--- src/rtl/stack_arbiter_if.sv ---
// stack_arbiter_if: bundles the two client request buses, read-back bus and stack command/status bus.
//   A_/B_Push, A_/B_Pop, A_/B_Data : client requests (master -> slave)
//   A_/B_Gnt, A_/B_Err             : client completion / reject pulses (slave -> master)
//   Rd_Data, Rd_Id, Rd_Valid       : popped value, its owner, valid pulse (slave -> master)
//   Stk_Push, Stk_Pop, Stk_Data_In : stack command (slave -> master)
//   Stk_Data_Out, Stk_Full, Stk_Empty : stack read data and status (master -> slave)
interface stack_arbiter_if #(parameter int DW = 4);
   logic          A_Push, A_Pop, A_Gnt, A_Err;
   logic [DW-1:0] A_Data;
   logic          B_Push, B_Pop, B_Gnt, B_Err;
   logic [DW-1:0] B_Data;
   logic [DW-1:0] Rd_Data;
   logic          Rd_Id, Rd_Valid;
   logic          Stk_Push, Stk_Pop;
   logic [DW-1:0] Stk_Data_In;
   logic [DW-1:0] Stk_Data_Out;
   logic          Stk_Full, Stk_Empty;
   modport slave (
      input  A_Push, A_Pop, A_Data, B_Push, B_Pop, B_Data, Stk_Data_Out, Stk_Full, Stk_Empty,
      output A_Gnt, A_Err, B_Gnt, B_Err, Rd_Data, Rd_Id, Rd_Valid, Stk_Push, Stk_Pop, Stk_Data_In
   );
   modport master (
      output A_Push, A_Pop, A_Data, B_Push, B_Pop, B_Data, Stk_Data_Out, Stk_Full, Stk_Empty,
      input  A_Gnt, A_Err, B_Gnt, B_Err, Rd_Data, Rd_Id, Rd_Valid, Stk_Push, Stk_Pop, Stk_Data_In
   );
endinterface

--- src/rtl/stack_arbiter.sv ---
// stack_arbiter: arbitrates two clients onto a single stack, one transaction in flight at a time.
//   Clk  : single clock, rising edge
//   RstN : synchronous reset, active-high despite the name
//   bus  : stack_arbiter_if.slave (client requests/pulses, read-back, stack command/status)
//   DW   : data width; must match the DW of the connected interface
// Build option: define STACK_ARB_FIXED_PRIO_EN to make client A win every tie;
// otherwise ties are resolved round-robin against the last winner.
module stack_arbiter #(parameter int DW = 4) (
   input  logic           Clk,
   input  logic           RstN,
   stack_arbiter_if.slave bus
);
   typedef enum logic [1:0] {IDLE, ISSUE, RD_WAIT, DONE} state_t;
   state_t        state, state_nxt;
   logic          a_req, b_req, any_req, sel_b;
   logic          w_push, w_pop, w_err, go;
   logic [DW-1:0] w_data;
   logic          win_id, win_pop, win_err;
   logic          stk_push, stk_pop, rd_id;
   logic [DW-1:0] stk_data_in, rd_data;
`ifndef STACK_ARB_FIXED_PRIO_EN
   logic          last_b;
`endif
   assign a_req   = bus.A_Push | bus.A_Pop;
   assign b_req   = bus.B_Push | bus.B_Pop;
   assign any_req = a_req | b_req;
`ifdef STACK_ARB_FIXED_PRIO_EN
   assign sel_b = b_req & ~a_req;
`else
   // on a tie, B wins only if A was the last client served
   assign sel_b = b_req & (~a_req | ~last_b);
`endif
   assign w_push = sel_b ? bus.B_Push : bus.A_Push;
   assign w_pop  = sel_b ? bus.B_Pop  : bus.A_Pop;
   assign w_data = sel_b ? bus.B_Data : bus.A_Data;
   // both ops at once, push into full or pop from empty are rejected without touching the stack
   assign w_err  = (w_push & w_pop) | (w_push & bus.Stk_Full) | (w_pop & bus.Stk_Empty);
   assign go     = (state == IDLE) & any_req & ~w_err;
   always_ff @(posedge Clk) begin
      if (RstN) state <= IDLE;
      else      state <= state_nxt;
   end
   always_comb begin
      state_nxt = state;
      case (state)
         IDLE:    state_nxt = !any_req ? IDLE : (w_err ? DONE : ISSUE);
         ISSUE:   state_nxt = win_pop ? RD_WAIT : DONE;
         RD_WAIT: state_nxt = DONE;
         default: state_nxt = IDLE;
      endcase
   end
   always_ff @(posedge Clk) begin
      if (RstN) begin
         win_id      <= 1'b0;
         win_pop     <= 1'b0;
         win_err     <= 1'b0;
         stk_push    <= 1'b0;
         stk_pop     <= 1'b0;
         stk_data_in <= '0;
         rd_data     <= '0;
         rd_id       <= 1'b0;
`ifndef STACK_ARB_FIXED_PRIO_EN
         last_b      <= 1'b1;
`endif
      end else begin
         // command pulses are registered so they line up exactly with the ISSUE cycle
         stk_push <= go & w_push;
         stk_pop  <= go & w_pop;
         if (state == IDLE && any_req) begin
            win_id      <= sel_b;
            win_pop     <= w_pop;
            win_err     <= w_err;
            stk_data_in <= w_data;
         end
         if (state == RD_WAIT) begin
            rd_data <= bus.Stk_Data_Out;
            rd_id   <= win_id;
         end
`ifndef STACK_ARB_FIXED_PRIO_EN
         if (state == DONE) last_b <= win_id;
`endif
      end
   end
   always_comb begin
      bus.A_Gnt    = (state == DONE) & ~win_err & ~win_id;
      bus.A_Err    = (state == DONE) &  win_err & ~win_id;
      bus.B_Gnt    = (state == DONE) & ~win_err &  win_id;
      bus.B_Err    = (state == DONE) &  win_err &  win_id;
      bus.Rd_Valid = (state == DONE) & ~win_err &  win_pop;
   end
   assign bus.Stk_Push    = stk_push;
   assign bus.Stk_Pop     = stk_pop;
   assign bus.Stk_Data_In = stk_data_in;
   assign bus.Rd_Data     = rd_data;
   assign bus.Rd_Id       = rd_id;
endmodule

--- src/flat_wrapper.sv ---
// flat-port wrapper written by rule: the top's interface ports become plain ports
module stack_arbiter_flat 
#(parameter int DW = 4)
  (Clk, RstN, bus_A_Push, bus_A_Pop, bus_A_Data, bus_B_Push, bus_B_Pop, bus_B_Data, bus_Stk_Data_Out, bus_Stk_Full, bus_Stk_Empty, bus_A_Gnt, bus_A_Err, bus_B_Gnt, bus_B_Err, bus_Rd_Data, bus_Rd_Id, bus_Rd_Valid, bus_Stk_Push, bus_Stk_Pop, bus_Stk_Data_In);
  stack_arbiter_if #(.DW(DW)) bus_i ();
  input  logic Clk;
  input  logic RstN;
  input wire logic [$bits(bus_i.A_Push)-1:0] bus_A_Push;
  input wire logic [$bits(bus_i.A_Pop)-1:0] bus_A_Pop;
  input wire logic [$bits(bus_i.A_Data)-1:0] bus_A_Data;
  input wire logic [$bits(bus_i.B_Push)-1:0] bus_B_Push;
  input wire logic [$bits(bus_i.B_Pop)-1:0] bus_B_Pop;
  input wire logic [$bits(bus_i.B_Data)-1:0] bus_B_Data;
  input wire logic [$bits(bus_i.Stk_Data_Out)-1:0] bus_Stk_Data_Out;
  input wire logic [$bits(bus_i.Stk_Full)-1:0] bus_Stk_Full;
  input wire logic [$bits(bus_i.Stk_Empty)-1:0] bus_Stk_Empty;
  output wire logic [$bits(bus_i.A_Gnt)-1:0] bus_A_Gnt;
  output wire logic [$bits(bus_i.A_Err)-1:0] bus_A_Err;
  output wire logic [$bits(bus_i.B_Gnt)-1:0] bus_B_Gnt;
  output wire logic [$bits(bus_i.B_Err)-1:0] bus_B_Err;
  output wire logic [$bits(bus_i.Rd_Data)-1:0] bus_Rd_Data;
  output wire logic [$bits(bus_i.Rd_Id)-1:0] bus_Rd_Id;
  output wire logic [$bits(bus_i.Rd_Valid)-1:0] bus_Rd_Valid;
  output wire logic [$bits(bus_i.Stk_Push)-1:0] bus_Stk_Push;
  output wire logic [$bits(bus_i.Stk_Pop)-1:0] bus_Stk_Pop;
  output wire logic [$bits(bus_i.Stk_Data_In)-1:0] bus_Stk_Data_In;
  assign bus_i.A_Push = bus_A_Push;
  assign bus_i.A_Pop = bus_A_Pop;
  assign bus_i.A_Data = bus_A_Data;
  assign bus_i.B_Push = bus_B_Push;
  assign bus_i.B_Pop = bus_B_Pop;
  assign bus_i.B_Data = bus_B_Data;
  assign bus_i.Stk_Data_Out = bus_Stk_Data_Out;
  assign bus_i.Stk_Full = bus_Stk_Full;
  assign bus_i.Stk_Empty = bus_Stk_Empty;
  assign bus_A_Gnt = bus_i.A_Gnt;
  assign bus_A_Err = bus_i.A_Err;
  assign bus_B_Gnt = bus_i.B_Gnt;
  assign bus_B_Err = bus_i.B_Err;
  assign bus_Rd_Data = bus_i.Rd_Data;
  assign bus_Rd_Id = bus_i.Rd_Id;
  assign bus_Rd_Valid = bus_i.Rd_Valid;
  assign bus_Stk_Push = bus_i.Stk_Push;
  assign bus_Stk_Pop = bus_i.Stk_Pop;
  assign bus_Stk_Data_In = bus_i.Stk_Data_In;
  stack_arbiter #(.DW(DW)) u_core (.Clk(Clk), .RstN(RstN), .bus(bus_i));
endmodule
--- config.mk ---
export PLATFORM = asap7
export DESIGN_NAME = stack_arbiter_flat
export DESIGN_NICKNAME = d
export VERILOG_FILES = /design/src/rtl/stack_arbiter_if.sv /design/src/rtl/stack_arbiter.sv /design/src/flat_wrapper.sv
export SDC_FILE = /design/constraint.sdc
export NUM_CORES = 1
export LEC_CHECK = 0
export BUFFER_PORTS_ARGS = -buffer_cell BUFx2_ASAP7_75t_R
export CAP_MARGIN = 20
export CORE_MARGIN = 0.5
export CORE_UTILIZATION = 25
export CORNER = BC
export DETAILED_ROUTE_END_ITERATION = 10
export PLACE_DENSITY_LB_ADDON = 0.25
export SLEW_MARGIN = 15
export SYNTH_ARGS = -nofsm -noshare
export SYNTH_HDL_FRONTEND = slang
export SYNTH_SLANG_ARGS = --single-unit
--- constraint.sdc ---
# times in ps, capacitances in fF
create_clock -name Clk -period 175 [get_ports Clk]
set_input_delay 26.25 -clock Clk [delete_from_list [all_inputs] [get_ports Clk]]
set_output_delay 26.25 -clock Clk [all_outputs]
set_load 2 [all_outputs]
* Word level (Yosys, flattened, before mapping) *
Index checks and enable logic that the tools add are counted.
Widths: inputs -> output; s select.

storage, ports and cells
  register bits = 17
  bits of input ports = 20

cells by class
  eq/ne operators = 3
  muxes and demuxes = 7
  bitwise gates (word level) = 26
  reductions and logical operators = 2

operators by type and width
  cell                count
  $and 1x1->1         15
  $or 1x1->1          6
  $pmux 2 s3          1
  $not 1->1           5
  $eq 2x2->1 const B  2
  $mux 2              2
  $mux 4              1
  $mux 1              3
  $eq 2x1->1 const B  1
  $logic_not 2->1     1
  $logic_and 1x1->1   1

* Depth between registers and ports, before layout *
Gate-level depths: netlist of run 1.

  depth in word-level cells = 11
  mapped depth = 6

* Worst setup path before layout of run 1 *
No wires, ideal clock.

  path type = reg2reg
  start = register u_core.state[0]
  end = register u_core.stk_push (netlist: u_core.bus.Stk_Push)
  setup time = 14.9 ps
  arrival = 144.5 ps
  required time = 160.1 ps
  path slack = 15.6 ps
  stages on the path, launching flop included = 5
  buffers on the path = 1
  period minus slack after synthesis = 159.4 ps
  cell sequence = DFFHQNx1 > BUFx2 > AND3x2 > AND2x2 > AND5x1

on the way
  word-level cells in the longest chain between the ends = 4

RTL lines
  element                   line                 source
  start: declaration        stack_arbiter.sv:14  state_t state, state_nxt;
  start signal: assignment  stack_arbiter.sv:41  else state <= state_nxt;
  $logic_not 2->1           stack_arbiter.sv:38  assign go = (state == IDLE) & any_req & ~w_err;
  $and 1x1->1 (2 in a row)  stack_arbiter.sv:38
  $and 1x1->1               stack_arbiter.sv:67  stk_push <= go & w_push;
  end signal: assignment    stack_arbiter.sv:67
  end: declaration          stack_arbiter.sv:19  logic stk_push, stk_pop, rd_id;

Every way passes these cells.
A chain may end at the register's enable or synchronous reset.

* Worst setup path in the final report of run 1 *
  start = register u_core.win_id
  end = output port bus_B_Err

on the way
  word-level cells in the longest chain between the ends = 1

RTL lines
  element                   line                 source
  start: declaration        stack_arbiter.sv:18  logic win_id, win_pop, win_err;
  start signal: assignment  stack_arbiter.sv:70  win_id <= sel_b;
  $and 1x1->1               stack_arbiter.sv:88  bus.B_Err = (state == DONE) & win_err & win_id;
  end: declaration          flat_wrapper.sv:20   output wire logic [$bits(bus_i.B_Err)-1:0] bus_B_Err;

Every way passes these cells.

==> impl_table.tex, run 1 <==
\begin{tabular}{lr}
\hline
Metric & Value \\
\hline
\multicolumn{2}{l}{\textbf{Run status}} \\
Outcome & finished, final reports clean \\
\multicolumn{2}{l}{\textbf{Power and ir drop}} \\
Areal power density over the cells & 24,100 mW/mm2 \\
Max rail drop VDD & 3.88 mV \\
Lkg Pwr & 10.4 nW \\
Total power after layout & 0.000443 W \\
\multicolumn{2}{l}{\textbf{Layout}} \\
Post-route non-filler standard cell count & 212 \\
Highest-count cells in the layout ignoring fill and taps & 40 x BUFx2, 28 x INVx1, 15 x DFFHQNx1 \\
ANT cells & 0 \\
Most common cell after layout, fill and taps aside & BUFx2 \\
Layout overhead on the synthesized area & 32.4\% \\
Number of nets in the layout & around 180 \\
Ratio of cells with drive above 1 in the final layout & 0.437 \\
\multicolumn{2}{l}{\textbf{Global routing}} \\
Most used routing layer in global routing & M2 \\
Largest net degree at the start of global routing & 11 \\
M3 GRT Util & 0.0870 \\
Total overflow reported by the global router & 0 \\
Global-route wire length before repair & around 430 um \\
M2 Use GR & 0.113 \\
Number of global-route vias before repair & between 1,000 and 1,500 \\
All-Layer GR Usage & 0.0496 \\
Global routing usage on M4 & 0.0241 \\
\multicolumn{2}{l}{\textbf{Floorplan}} \\
Area of the die & 71.4 um2 \\
Top Ports & 36 \\
Die boundary width & between 8 and 9 um \\
Initial standard-cell utilization of the core & 0.257 \\
Row Count & 27 \\
Area of the placeable core & between 50 and 60 um2 \\
Die Ht & about 8.4 um \\
\multicolumn{2}{l}{\textbf{Yosys}} \\
Top-area cell type share of the netlist area & 0.358 \\
Library cells used by synthesis & 23 \\
Post-synth top area cell & DFFHQNx1 \\
Per-instance average area after synthesis & between 0.1 and 0.15 um2 \\
Total of flip-flops plus latches after synthesis & 17 \\
Cell area after technology mapping & around 14 um2 \\
Number of nets produced by synthesis & approximately 140 \\
Sequential-to-total area share from yosys stat & 0.358 \\
Leading post-synthesis cells by cell area & DFFHQNx1 36\%, OA211x2 9.3\%, INVx1 8.8\% \\
Synthesized netlist cell count & 119 \\
Number of warnings reported in the yosys synthesis log & 1 \\
\multicolumn{2}{l}{\textbf{Place}} \\
GP Congestion & 0.514 \\
Instance count after placement with tap cells included & 205 \\
Post-DP HPWL & 209 um \\
Quantity of I/O buffers inserted on ports & 35 \\
Post-placement setup slack & approximately 15 ps \\
\multicolumn{2}{l}{\textbf{STA}} \\
Max-slew violation count & 0 \\
Fin crit period & 164 ps \\
Total of endpoints with negative setup slack in the final report & 0 \\
Worst slew margin relative to its limit & 0.853 \\
Slew at the pin closest to its max-slew limit & 47.1 ps \\
Aggregate negative setup slack & 0 ps \\
Crit path setup slack, layout & 11.2 ps \\
Final worst clock skew & 1.88 ps \\
Final period utilization & 0.936 \\
Total count of hold-check failures in the final report & 0 \\
Smallest hold slack & 6.01 ps \\
RSZ-0062 raised after global routing & false \\
Fmax & 6.10 GHz \\
\multicolumn{2}{l}{\textbf{Clock network}} \\
Latest clock arrival within the worst-skew pair & between 30 and 40 ps \\
Clock Sinks & 17 \\
Clk slew on worst S/H paths & about 22 ps \\
Number of buffers created by CTS & 3 \\
CTS tree & done \\
CTS Root Buffer Type & BUFx2 \\
H-tree level count & 1 \\
Bufs on Longest Clock Path & 2 \\
\multicolumn{2}{l}{\textbf{Routing}} \\
Ratio of routed vias to standard cells & 5.22 \\
Average wire length per cell after detail routing & 1.21 um \\
Routed vias & 1,107 \\
Number of design-rule violations left by the first detailed-router iteration & 20 \\
First drt pass iteration count & 4 \\
Detail Route Antenna Nets & 0 \\
Wirelength, routed & 256 um \\
DRC violation count after routing & 0 \\
\multicolumn{2}{l}{\textbf{Setup path}} \\
Setup crit start kind & flip-flop \\
Data required time at the worst endpoint & 149 ps \\
Maximum fanout count along the critical path & 6 \\
Critical path, cell by cell & OR4x1 > INVx1 > BUFx2 \\
Longest individual stage delay on the worst path & between 50 and 60 ps \\
Logic depth of the worst register-to-register path & 4 \\
Flop2flop setup slack & 21 ps \\
CP Capture Type & primary output \\
Path type of the worst setup path & flip-flop to primary output \\
Data arrival time of the worst path & $\sim$140 ps \\
CP max-delay cell & DFFHQNx1 \\
\multicolumn{2}{l}{\textbf{Min path}} \\
Count of cells along the worst hold path & 2 \\
Worst min path class & input pin to flip-flop \\
\multicolumn{2}{l}{\textbf{Job}} \\
Reported max-cap violation count & 0 \\
\hline
\end{tabular}
==> synthesized netlist by cell type (all sizes together) <==
library cell	instances
BUF	5
INV	28
OR4	3
AOI21	1
OA22	1
NAND3	1
AOI211	4
AND3	6
OR3	5
AND4	1
OA21	4
NOR2	4
AO21	10
AND2	2
OA211	11
NAND2	13
OR2	1
DFFHQN	17
AND5	1
NOR3	1
==> critical path, delay by kind of cell, from the launching register on <==
family                 cells  cell delay, ps
buffers and inverters      2              22
DFF                        1              52
and+or+nand+nor            1              30
==> registers in the layout, indices dropped and copies added (netlist names) <==
register,flops
u_core.bus.Rd_Id,1
u_core.last_b,1
u_core.bus.Stk_Pop,1
u_core.bus.Stk_Data_In,4
u_core.win_err,1
u_core.win_pop,1
u_core.bus.Rd_Data,4
u_core.state,2
u_core.bus.Stk_Push,1
u_core.win_id,1
==> timing repair <==
item / in CTS / in global routing
setup buffers: 1 / 1
gates resized for setup: 3 / 0
gates cloned: 0 / 0
endpoints found under the setup margin: 4 / 4
hold buffers: 1 / 0
hold endpoints to repair: 1 / 0
==> power by group <==
| group | switching, W | internal (W) |
|---|---|---|
| sequential | 0.0000187 | 0.000182 |
| clock | 0.0000469 | 0.0000306 |
| combinational | 0.0000822 | 0.0000827 |
==> through the flow <==
step	util	instance area [um2]
3_5_place_dp	0.329	17.7
5_1_grt	0.340	18.4
3_3_place_gp	0.329	17.7
6_report	0.340	18.4
2_1_floorplan	-	13.9
4_1_cts	0.339	18.3
==> worst paths after layout <==
path,startpoint,to
max,u_core.win_id,bus_B_Err
min,RstN,u_core.bus.Stk_Data_In[0]
max reg2reg,u_core.state[0],u_core.bus.Stk_Push
min reg2reg,u_core.bus.Stk_Data_In[3],u_core.bus.Stk_Data_In[3]
==> layer usage <==
| layer | routed length, um | share of wire |
|---|---|---|
| M6 | 0 | 0 |
| M5 | 9 | 0.035 |
| M3 | 112 | 0.44 |
| M2 | 107 | 0.42 |
| M4 | 27 | 0.11 |
| M7 | 0 | 0 |
==> kinds of logic (layout without fill, tap and decap cells) <==
logic type | after synthesis | after routing | synth area share
AND/OR/NAND/NOR | 38 | 38 | 0.268
buffers and inverters | 33 | 72 | 0.120
flip-flops | 17 | 17 | 0.358
AO/OA/AOI/OAI | 31 | 31 | 0.254
==> layout make-up <==
| cell class | count | area, um2 |
|---|---|---|
| Timing Repair Buffer | 40 | 2.97 |
| Fill cell | 276 | 35.6 |
| Clock buffer | 4 | 0.292 |
| Multi-Input combinational cell | 69 | 7.30 |
| Tap cell | 54 | 1.57 |
| Inverter | 28 | 1.22 |
| Sequential cell | 17 | 4.99 |
Note: power is estimated with default switching activity, not from simulation.
==> run 2, diff against run 1 <==
--- a/config.mk
+++ b/config.mk
@@ -7,8 +7,7 @@
 export LEC_CHECK = 0
 export BUFFER_PORTS_ARGS = -buffer_cell BUFx2_ASAP7_75t_R
 export CAP_MARGIN = 20
-export CORE_MARGIN = 0.5
-export CORE_UTILIZATION = 25
+export CORE_UTILIZATION = 34
 export CORNER = BC
 export DETAILED_ROUTE_END_ITERATION = 10
 export PLACE_DENSITY_LB_ADDON = 0.25
==> run 2 against run 1 <==
  * Non-clock buffer count is 4 higher
  * Worst hold slack hardly changed
  * Sequential cell count stayed put
  * Design area is 1.4% higher
  * Critical endpoint unchanged
  * Largest cell class unchanged
  * Largest power group unchanged
  * Highest routed layer unchanged
==> impl_table.tex, run 2 (same netlist as run 1, synthesis figures left out) <==
\begin{tabular}{lr}
\hline
Metric & Value \\
\hline
\multicolumn{2}{l}{\textbf{Routing}} \\
Ratio of routed vias to standard cells & 5.22 (-0.10\%) \\
First drt pass iteration count & 2 (-2) \\
Wirelength, routed & 262 um (+2.3\%) \\
Detail Route Antenna Nets & 0 (unchanged) \\
Average wire length per cell after detail routing & 1.26 um (+4.3\%) \\
Routed vias & 1,085 (-2.0\%) \\
Number of design-rule violations left by the first detailed-router iteration & 63 (+220\%) \\
DRC violation count after routing & 0 (unchanged) \\
\multicolumn{2}{l}{\textbf{Setup path}} \\
Path type of the worst setup path & flip-flop to primary output \\
Setup crit start kind & flip-flop \\
Data required time at the worst endpoint & 149 ps (about the same) \\
CP max-delay cell & DFFHQNx2 \\
Critical path, cell by cell & BUFx6f > OR4x1 > INVx1 > BUFx3 \\
Data arrival time of the worst path & 146 ps (+9 ps) \\
CP Capture Type & primary output \\
Maximum fanout count along the critical path & 7 (+1) \\
Longest individual stage delay on the worst path & 48 ps (-4 ps) \\
\multicolumn{2}{l}{\textbf{Place}} \\
Instance count after placement with tap cells included & 198 (-3.4\%) \\
Quantity of I/O buffers inserted on ports & 35 (unchanged) \\
Post-DP Area & 17.6 um2 (-0.82\%) \\
Post-DP HPWL & 214 um (+2.2\%) \\
GP Congestion & 0.507 (-1.3\%) \\
\multicolumn{2}{l}{\textbf{Floorplan}} \\
Row Count & 23 (-15\%) \\
Area of the placeable core & 39.2 um2 (-27\%) \\
Top Ports & 36 (unchanged) \\
Area of the die & 70.3 um2 (-1.4\%) \\
Initial standard-cell utilization of the core & 0.353 (+0.0963) \\
Die Ht & 8.39 um (-0.72\%) \\
Die boundary width & 8.39 um (-0.72\%) \\
\multicolumn{2}{l}{\textbf{Clock network}} \\
Clk slew on worst S/H paths & 22 ps (about the same) \\
Clock Sinks & 17 (unchanged) \\
Latest clock arrival within the worst-skew pair & 32 ps (about the same) \\
Number of buffers created by CTS & 3 (unchanged) \\
CTS tree & done \\
H-tree level count & 1 (unchanged) \\
Bufs on Longest Clock Path & 2 (unchanged) \\
CTS Root Buffer Type & BUFx2 \\
\multicolumn{2}{l}{\textbf{Power and ir drop}} \\
Areal power density over the cells & 24,200 mW/mm2 (+0.52\%) \\
Lkg Pwr & 10.9 nW (+5.3\%) \\
Max rail drop VDD & 6.65 mV (+71\%) \\
\multicolumn{2}{l}{\textbf{Global routing}} \\
Largest net degree at the start of global routing & 11 (unchanged) \\
Global-route wire length before repair & 444 um (+2.8\%) \\
Total overflow reported by the global router & 0 (unchanged) \\
Number of global-route vias before repair & 1,102 (+3.8\%) \\
All-Layer GR Usage & 0.0487 (-0.000944) \\
\multicolumn{2}{l}{\textbf{Layout}} \\
Most common cell after layout, fill and taps aside & BUFx2 \\
Number of nets in the layout & 183 (+2.2\%) \\
Highest-count cells in the layout ignoring fill and taps & 39 x BUFx2, 28 x INVx1, 15 x DFFHQNx1 \\
Number of filler cells placed in the layout & 199 (-28\%) \\
ANT cells & 0 (unchanged) \\
Ratio of cells with drive above 1 in the final layout & 0.451 (+0.0139) \\
Layout overhead on the synthesized area & 34.2\% \\
Post-route non-filler standard cell count & 208 (-1.9\%) \\
Post-route standard cell area excluding fillers & 18.6 um2 (+1.4\%) \\
\multicolumn{2}{l}{\textbf{STA}} \\
Fin crit period & 173 ps (+8.76 ps) \\
Final period utilization & 0.986 (+0.0501) \\
Worst slew margin relative to its limit & 0.854 (+0.00136) \\
Slew at the pin closest to its max-slew limit & 46.6 ps (-0.436 ps) \\
Total count of hold-check failures in the final report & 0 (unchanged) \\
Smallest hold slack & 6.02 ps (+0.00456 ps) \\
Max-slew violation count & 0 (unchanged) \\
Fmax & 5.79 GHz (-5.1\%) \\
Final worst clock skew & 2.25 ps (+0.373 ps) \\
Total of endpoints with negative setup slack in the final report & 0 (unchanged) \\
\multicolumn{2}{l}{\textbf{Min path}} \\
Worst min path class & input pin to flip-flop \\
\multicolumn{2}{l}{\textbf{Job}} \\
Reported max-cap violation count & 0 (unchanged) \\
\multicolumn{2}{l}{\textbf{Run status}} \\
Outcome & finished, final reports clean \\
\hline
\end{tabular}
==> run 2: cell types whose count changed in the layout (fill, tap and decap cells not counted) <==
| cell | delta |
|---|---|
| BUFx2 | -1 |
| BUFx3 | +3 |
| BUFx6f | +2 |
==> run 2: report_power, final <==
part,switching [W],internal (W),leakage [nW]
Clock,0.0000458,0.0000306,0.174
Combinational,0.0000840,0.0000904,7.95
Sequential,0.0000186,0.000182,2.78
==> run 2: final cells by class <==
type                            count  area (um2)  area share
Sequential cell                    17        4.99       0.268
Clock buffer                        4       0.292      0.0157
Multi-Input combinational cell     69        7.30       0.393
Timing Repair Buffer               44        3.46       0.186
Tap cell                           46        1.34      0.0721
Inverter                           28        1.22      0.0658
==> run 2: through the flow <==
step	power, W	setup slack [ps]	util	TNS, ps
final	0.000451	2.41	0.474	0
after global routing	0.000466	-0.520	0.474	-0.559
after detailed placement	0.000365	15.4	0.448	0
after floorplan	0.000326	15.6	-	0
after CTS	0.000443	-4.53	0.462	-17.8
after global placement	0.000364	16.3	0.448	0
==> run 2: layer usage <==
layer / global-route usage / vias to the layer above / wire length, um / share of wire
M3: 0.0918 / 46 / 115 / 0.44
M7: 0 / - / 0 / 0
M5: 0.0145 / 0 / 14 / 0.053
M2: 0.108 / 544 / 108 / 0.41
M1: - / 479 / - / -
M6: 0 / 0 / 0 / 0
M4: 0.0246 / 16 / 24 / 0.092
==> run 2: worst paths after layout <==
kind / slack, ps / from / endpoint / depth (start not counted)
worst max-delay path: 2 / u_core.state[0] / bus_B_Err / 4
worst min-delay path: 6 / RstN / u_core.bus.Stk_Data_In[2] / 2
worst max register to register: 12 / u_core.state[0] / u_core.bus.Stk_Push / 5
worst min register to register: 41 / u_core.bus.Stk_Data_In[1] / u_core.bus.Stk_Data_In[1] / 1
==> run 2: critical path, delay by kind of cell, from the launching register on <==
family	cells	cell delay [ps]
and+or+nand+nor	1	27
buffers and inverters	3	38
DFF	1	48
==> run 2: what timing repair did <==
action | CTS | global route
gates resized for setup | 5 | 1
setup endpoints to repair | 5 | 5
setup buffers | 1 | 4
endpoints found under the hold margin | 1 | 0
hold buffers | 1 | 0
==> run 3, diff against run 2 <==
--- a/config.mk
+++ b/config.mk
@@ -10,7 +10,9 @@
 export CORE_UTILIZATION = 34
 export CORNER = BC
 export DETAILED_ROUTE_END_ITERATION = 10
+export MAX_ROUTING_LAYER = M5
 export PLACE_DENSITY_LB_ADDON = 0.25
+export REMOVE_ABC_BUFFERS = 1
 export SLEW_MARGIN = 15
 export SYNTH_ARGS = -nofsm -noshare
 export SYNTH_HDL_FRONTEND = slang
==> run 3 against run 2 <==
  * Global-route usage up 1.9 points
  * Worst hold slack worse by 0.47 ps
  * Design area up 1.0%
  * Clock skew up 0.75 ps
  * Via count up 0.46%
  * Clock power up 47%
  * Critical endpoint unchanged
  * Largest cell class unchanged
  * Largest power group unchanged
==> impl_table.tex, run 3 (same netlist as run 1, synthesis figures left out) <==
\begin{tabular}{lr}
\hline
Metric & Value \\
\hline
\multicolumn{2}{l}{\textbf{STA}} \\
Total of endpoints with negative setup slack in the final report & 0 (unchanged) \\
Final period utilization & 0.988 (+0.00163) \\
Max-slew violation count & 0 (unchanged) \\
Slew at the pin closest to its max-slew limit & 46.3 ps (-0.331 ps) \\
Total count of hold-check failures in the final report & 0 (unchanged) \\
Fin crit period & 173 ps (+0.285 ps) \\
Worst slew margin relative to its limit & 0.855 (+0.00104) \\
Aggregate negative setup slack & 0 ps (unchanged) \\
RSZ-0062 raised after global routing & true \\
Final worst clock skew & 3.00 ps (+0.746 ps) \\
Fmax & 5.78 GHz (-0.16\%) \\
\multicolumn{2}{l}{\textbf{Setup path}} \\
Data required time at the worst endpoint & 149 ps (about the same) \\
Logic depth of the worst register-to-register path & 5 (unchanged) \\
Critical path, cell by cell & BUFx6f > OR4x1 > INVx1 > BUFx3 \\
Crit path buffers/inverters & 3 (unchanged) \\
Worst setup path startpoint & u\_core.state[0] \\
Flop2flop setup slack & 6 ps (-6 ps) \\
CP Depth & 4 (unchanged) \\
Longest individual stage delay on the worst path & 53 ps (+5 ps) \\
CP Capture Type & primary output \\
CP max-delay cell & DFFHQNx2 \\
Path type of the worst setup path & flip-flop to primary output \\
Source of the worst register-to-register timing path & u\_core.state[0] \\
End of the worst register-to-register path & u\_core.bus.Stk\_Push \\
Maximum fanout count along the critical path & 3 (-4) \\
Setup crit start kind & flip-flop \\
Largest delay contributor family on the critical path & flip-flops \\
Endpoint of the worst setup timing path & bus\_B\_Err \\
Data arrival time of the worst path & 147 ps (about the same) \\
\multicolumn{2}{l}{\textbf{Floorplan}} \\
Row Count & 23 (unchanged) \\
Initial standard-cell utilization of the core & 0.353 (unchanged) \\
Area of the placeable core & 39.2 um2 (unchanged) \\
Top Ports & 36 (unchanged) \\
Die boundary width & 8.39 um (unchanged) \\
Die Ht & 8.39 um (unchanged) \\
Area of the die & 70.3 um2 (unchanged) \\
\multicolumn{2}{l}{\textbf{Layout}} \\
Number of nets in the layout & 184 (+0.55\%) \\
Ratio of cells with drive above 1 in the final layout & 0.454 (+0.00337) \\
ANT cells & 0 (unchanged) \\
Highest-count cells in the layout ignoring fill and taps & 38 x BUFx2, 28 x INVx1, 15 x DFFHQNx1 \\
Layout overhead on the synthesized area & 35.5\% \\
Sequential cell area & 4.99 um2 (unchanged) \\
Most common cell after layout, fill and taps aside & BUFx2 \\
Number of filler cells placed in the layout & 211 (+6.0\%) \\
Post-route standard cell area excluding fillers & 18.8 um2 (+1.0\%) \\
Area of the multi-input gates & 7.30 um2 (unchanged) \\
\multicolumn{2}{l}{\textbf{Clock network}} \\
Bufs on Longest Clock Path & 2 (unchanged) \\
Number of buffers created by CTS & 3 (unchanged) \\
Clock Sinks & 17 (unchanged) \\
Latest clock arrival within the worst-skew pair & 34 ps (about the same) \\
H-tree level count & 1 (unchanged) \\
Clk slew on worst S/H paths & 25 ps (+2 ps) \\
CTS Root Buffer Type & BUFx2 \\
CTS tree & done \\
\multicolumn{2}{l}{\textbf{Place}} \\
Quantity of I/O buffers inserted on ports & 35 (unchanged) \\
Post-DP Area & 17.6 um2 (unchanged) \\
Post-DP HPWL & 219 um (+2.6\%) \\
GP Congestion & 0.543 (+7.1\%) \\
\multicolumn{2}{l}{\textbf{Routing}} \\
Routed vias & 1,090 (+0.46\%) \\
M3 Routed Length & 125 um (+8.7\%) \\
Ratio of routed vias to standard cells & 5.22 (about the same) \\
M2 Routed Length & 112 um (+3.7\%) \\
Detail Route Antenna Nets & 0 (unchanged) \\
Wirelength, routed & 275 um (+5.0\%) \\
Number of design-rule violations left by the first detailed-router iteration & 9 (-86\%) \\
Average wire length per cell after detail routing & 1.32 um (+4.5\%) \\
M4 layer wire length in the routed design & 22 um (-8.3\%) \\
First drt pass iteration count & 4 (+2) \\
DRC violation count after routing & 0 (unchanged) \\
\multicolumn{2}{l}{\textbf{Power and ir drop}} \\
Max rail drop VDD & 7.29 mV (+9.6\%) \\
Areal power density over the cells & 26,100 mW/mm2 (+7.6\%) \\
Lkg Pwr & 11.1 nW (+1.8\%) \\
\multicolumn{2}{l}{\textbf{Global routing}} \\
Global-route wire length before repair & 464 um (+4.5\%) \\
Largest net degree at the start of global routing & 11 (unchanged) \\
Total overflow reported by the global router & 0 (unchanged) \\
Number of global-route vias before repair & 1,090 (-1.1\%) \\
All-Layer GR Usage & 0.0675 (+0.0189) \\
\multicolumn{2}{l}{\textbf{Run status}} \\
Outcome & finished, final reports clean \\
\multicolumn{2}{l}{\textbf{Min path}} \\
Worst min path class & input pin to flip-flop \\
\multicolumn{2}{l}{\textbf{Job}} \\
Reported max-cap violation count & 0 (unchanged) \\
\hline
\end{tabular}
[run 3: changes by cell type in the layout (fill, tap and decap cells not counted)]
cell    previous run  this run
BUFx6f             2         1
BUFx3              7         9
BUFx2             39        38
BUFx12             0         1
[run 3: routing by layer]
| layer | GRT usage | part of all wire |
|---|---|---|
| M2 | 0.111 | 0.41 |
| M3 | 0.102 | 0.45 |
| M4 | 0.0198 | 0.080 |
| M5 | 0.0208 | 0.055 |
| M6 | - | 0 |
| M7 | - | 0 |
[run 3: area by class of cell]
| class | instances | share of cell area |
|---|---|---|
| Sequential cell | 17 | 0.265 |
| Timing Repair Buffer | 45 | 0.185 |
| Tap cell | 46 | 0.0714 |
| Multi-Input combinational cell | 69 | 0.389 |
| Inverter | 28 | 0.0652 |
| Clock buffer | 4 | 0.0240 |
[run 3: timing repair]
item	4_1_cts	5_1_grt
hold buffers	1	0
endpoints found under the setup margin	5	5
pin swaps	1	0
hold endpoints to repair	1	0
setup buffers	2	4
gates resized for setup	4	1
[run 3: where the power goes]
| group | switching, W | total, W | leakage (nW) | internal, W |
|---|---|---|---|---|
| sequential | 0.0000199 | 0.000201 | 2.78 | 0.000182 |
| combinational | 0.0000843 | 0.000177 | 7.96 | 0.0000923 |
| clock | 0.0000503 | 0.000112 | 0.359 | 0.0000617 |
| total | 0.000155 | 0.000490 | 11.1 | 0.000336 |
[run 3: per-stage QoR]
| stage | total power [W] | hold WS [ps] | utilization | cells | setup slack (ps) |
|---|---|---|---|---|---|
| 2_1_floorplan | 0.000319 | 21.0 | - | 114 | 17.5 |
| 3_3_place_gp | 0.000365 | 36.8 | 0.448 | 198 | 16.0 |
| 3_5_place_dp | 0.000366 | 37.0 | 0.448 | 198 | 14.3 |
| 4_1_cts | 0.000482 | 5.44 | 0.469 | 205 | -7.00 |
| 5_1_grt | 0.000506 | 5.47 | 0.479 | 209 | -2.92 |
| 6_report | 0.000490 | 5.55 | 0.479 | 209 | 2.12 |
[run 3: worst min path at each step]
stage | startpoint | end | slack (ps) | depth (start not counted)
2_1_floorplan | RstN | u_core.state[0] | 21 | 1
3_3_place_gp | bus_Stk_Empty | u_core.bus.Stk_Pop | 37 | 2
3_5_place_dp | bus_Stk_Empty | u_core.bus.Stk_Pop | 37 | 2
4_1_cts | RstN | u_core.bus.Stk_Data_In[3] | 5 | 2
5_1_grt | RstN | u_core.bus.Stk_Data_In[3] | 5 | 2
6_report | RstN | u_core.bus.Stk_Data_In[3] | 6 | 2
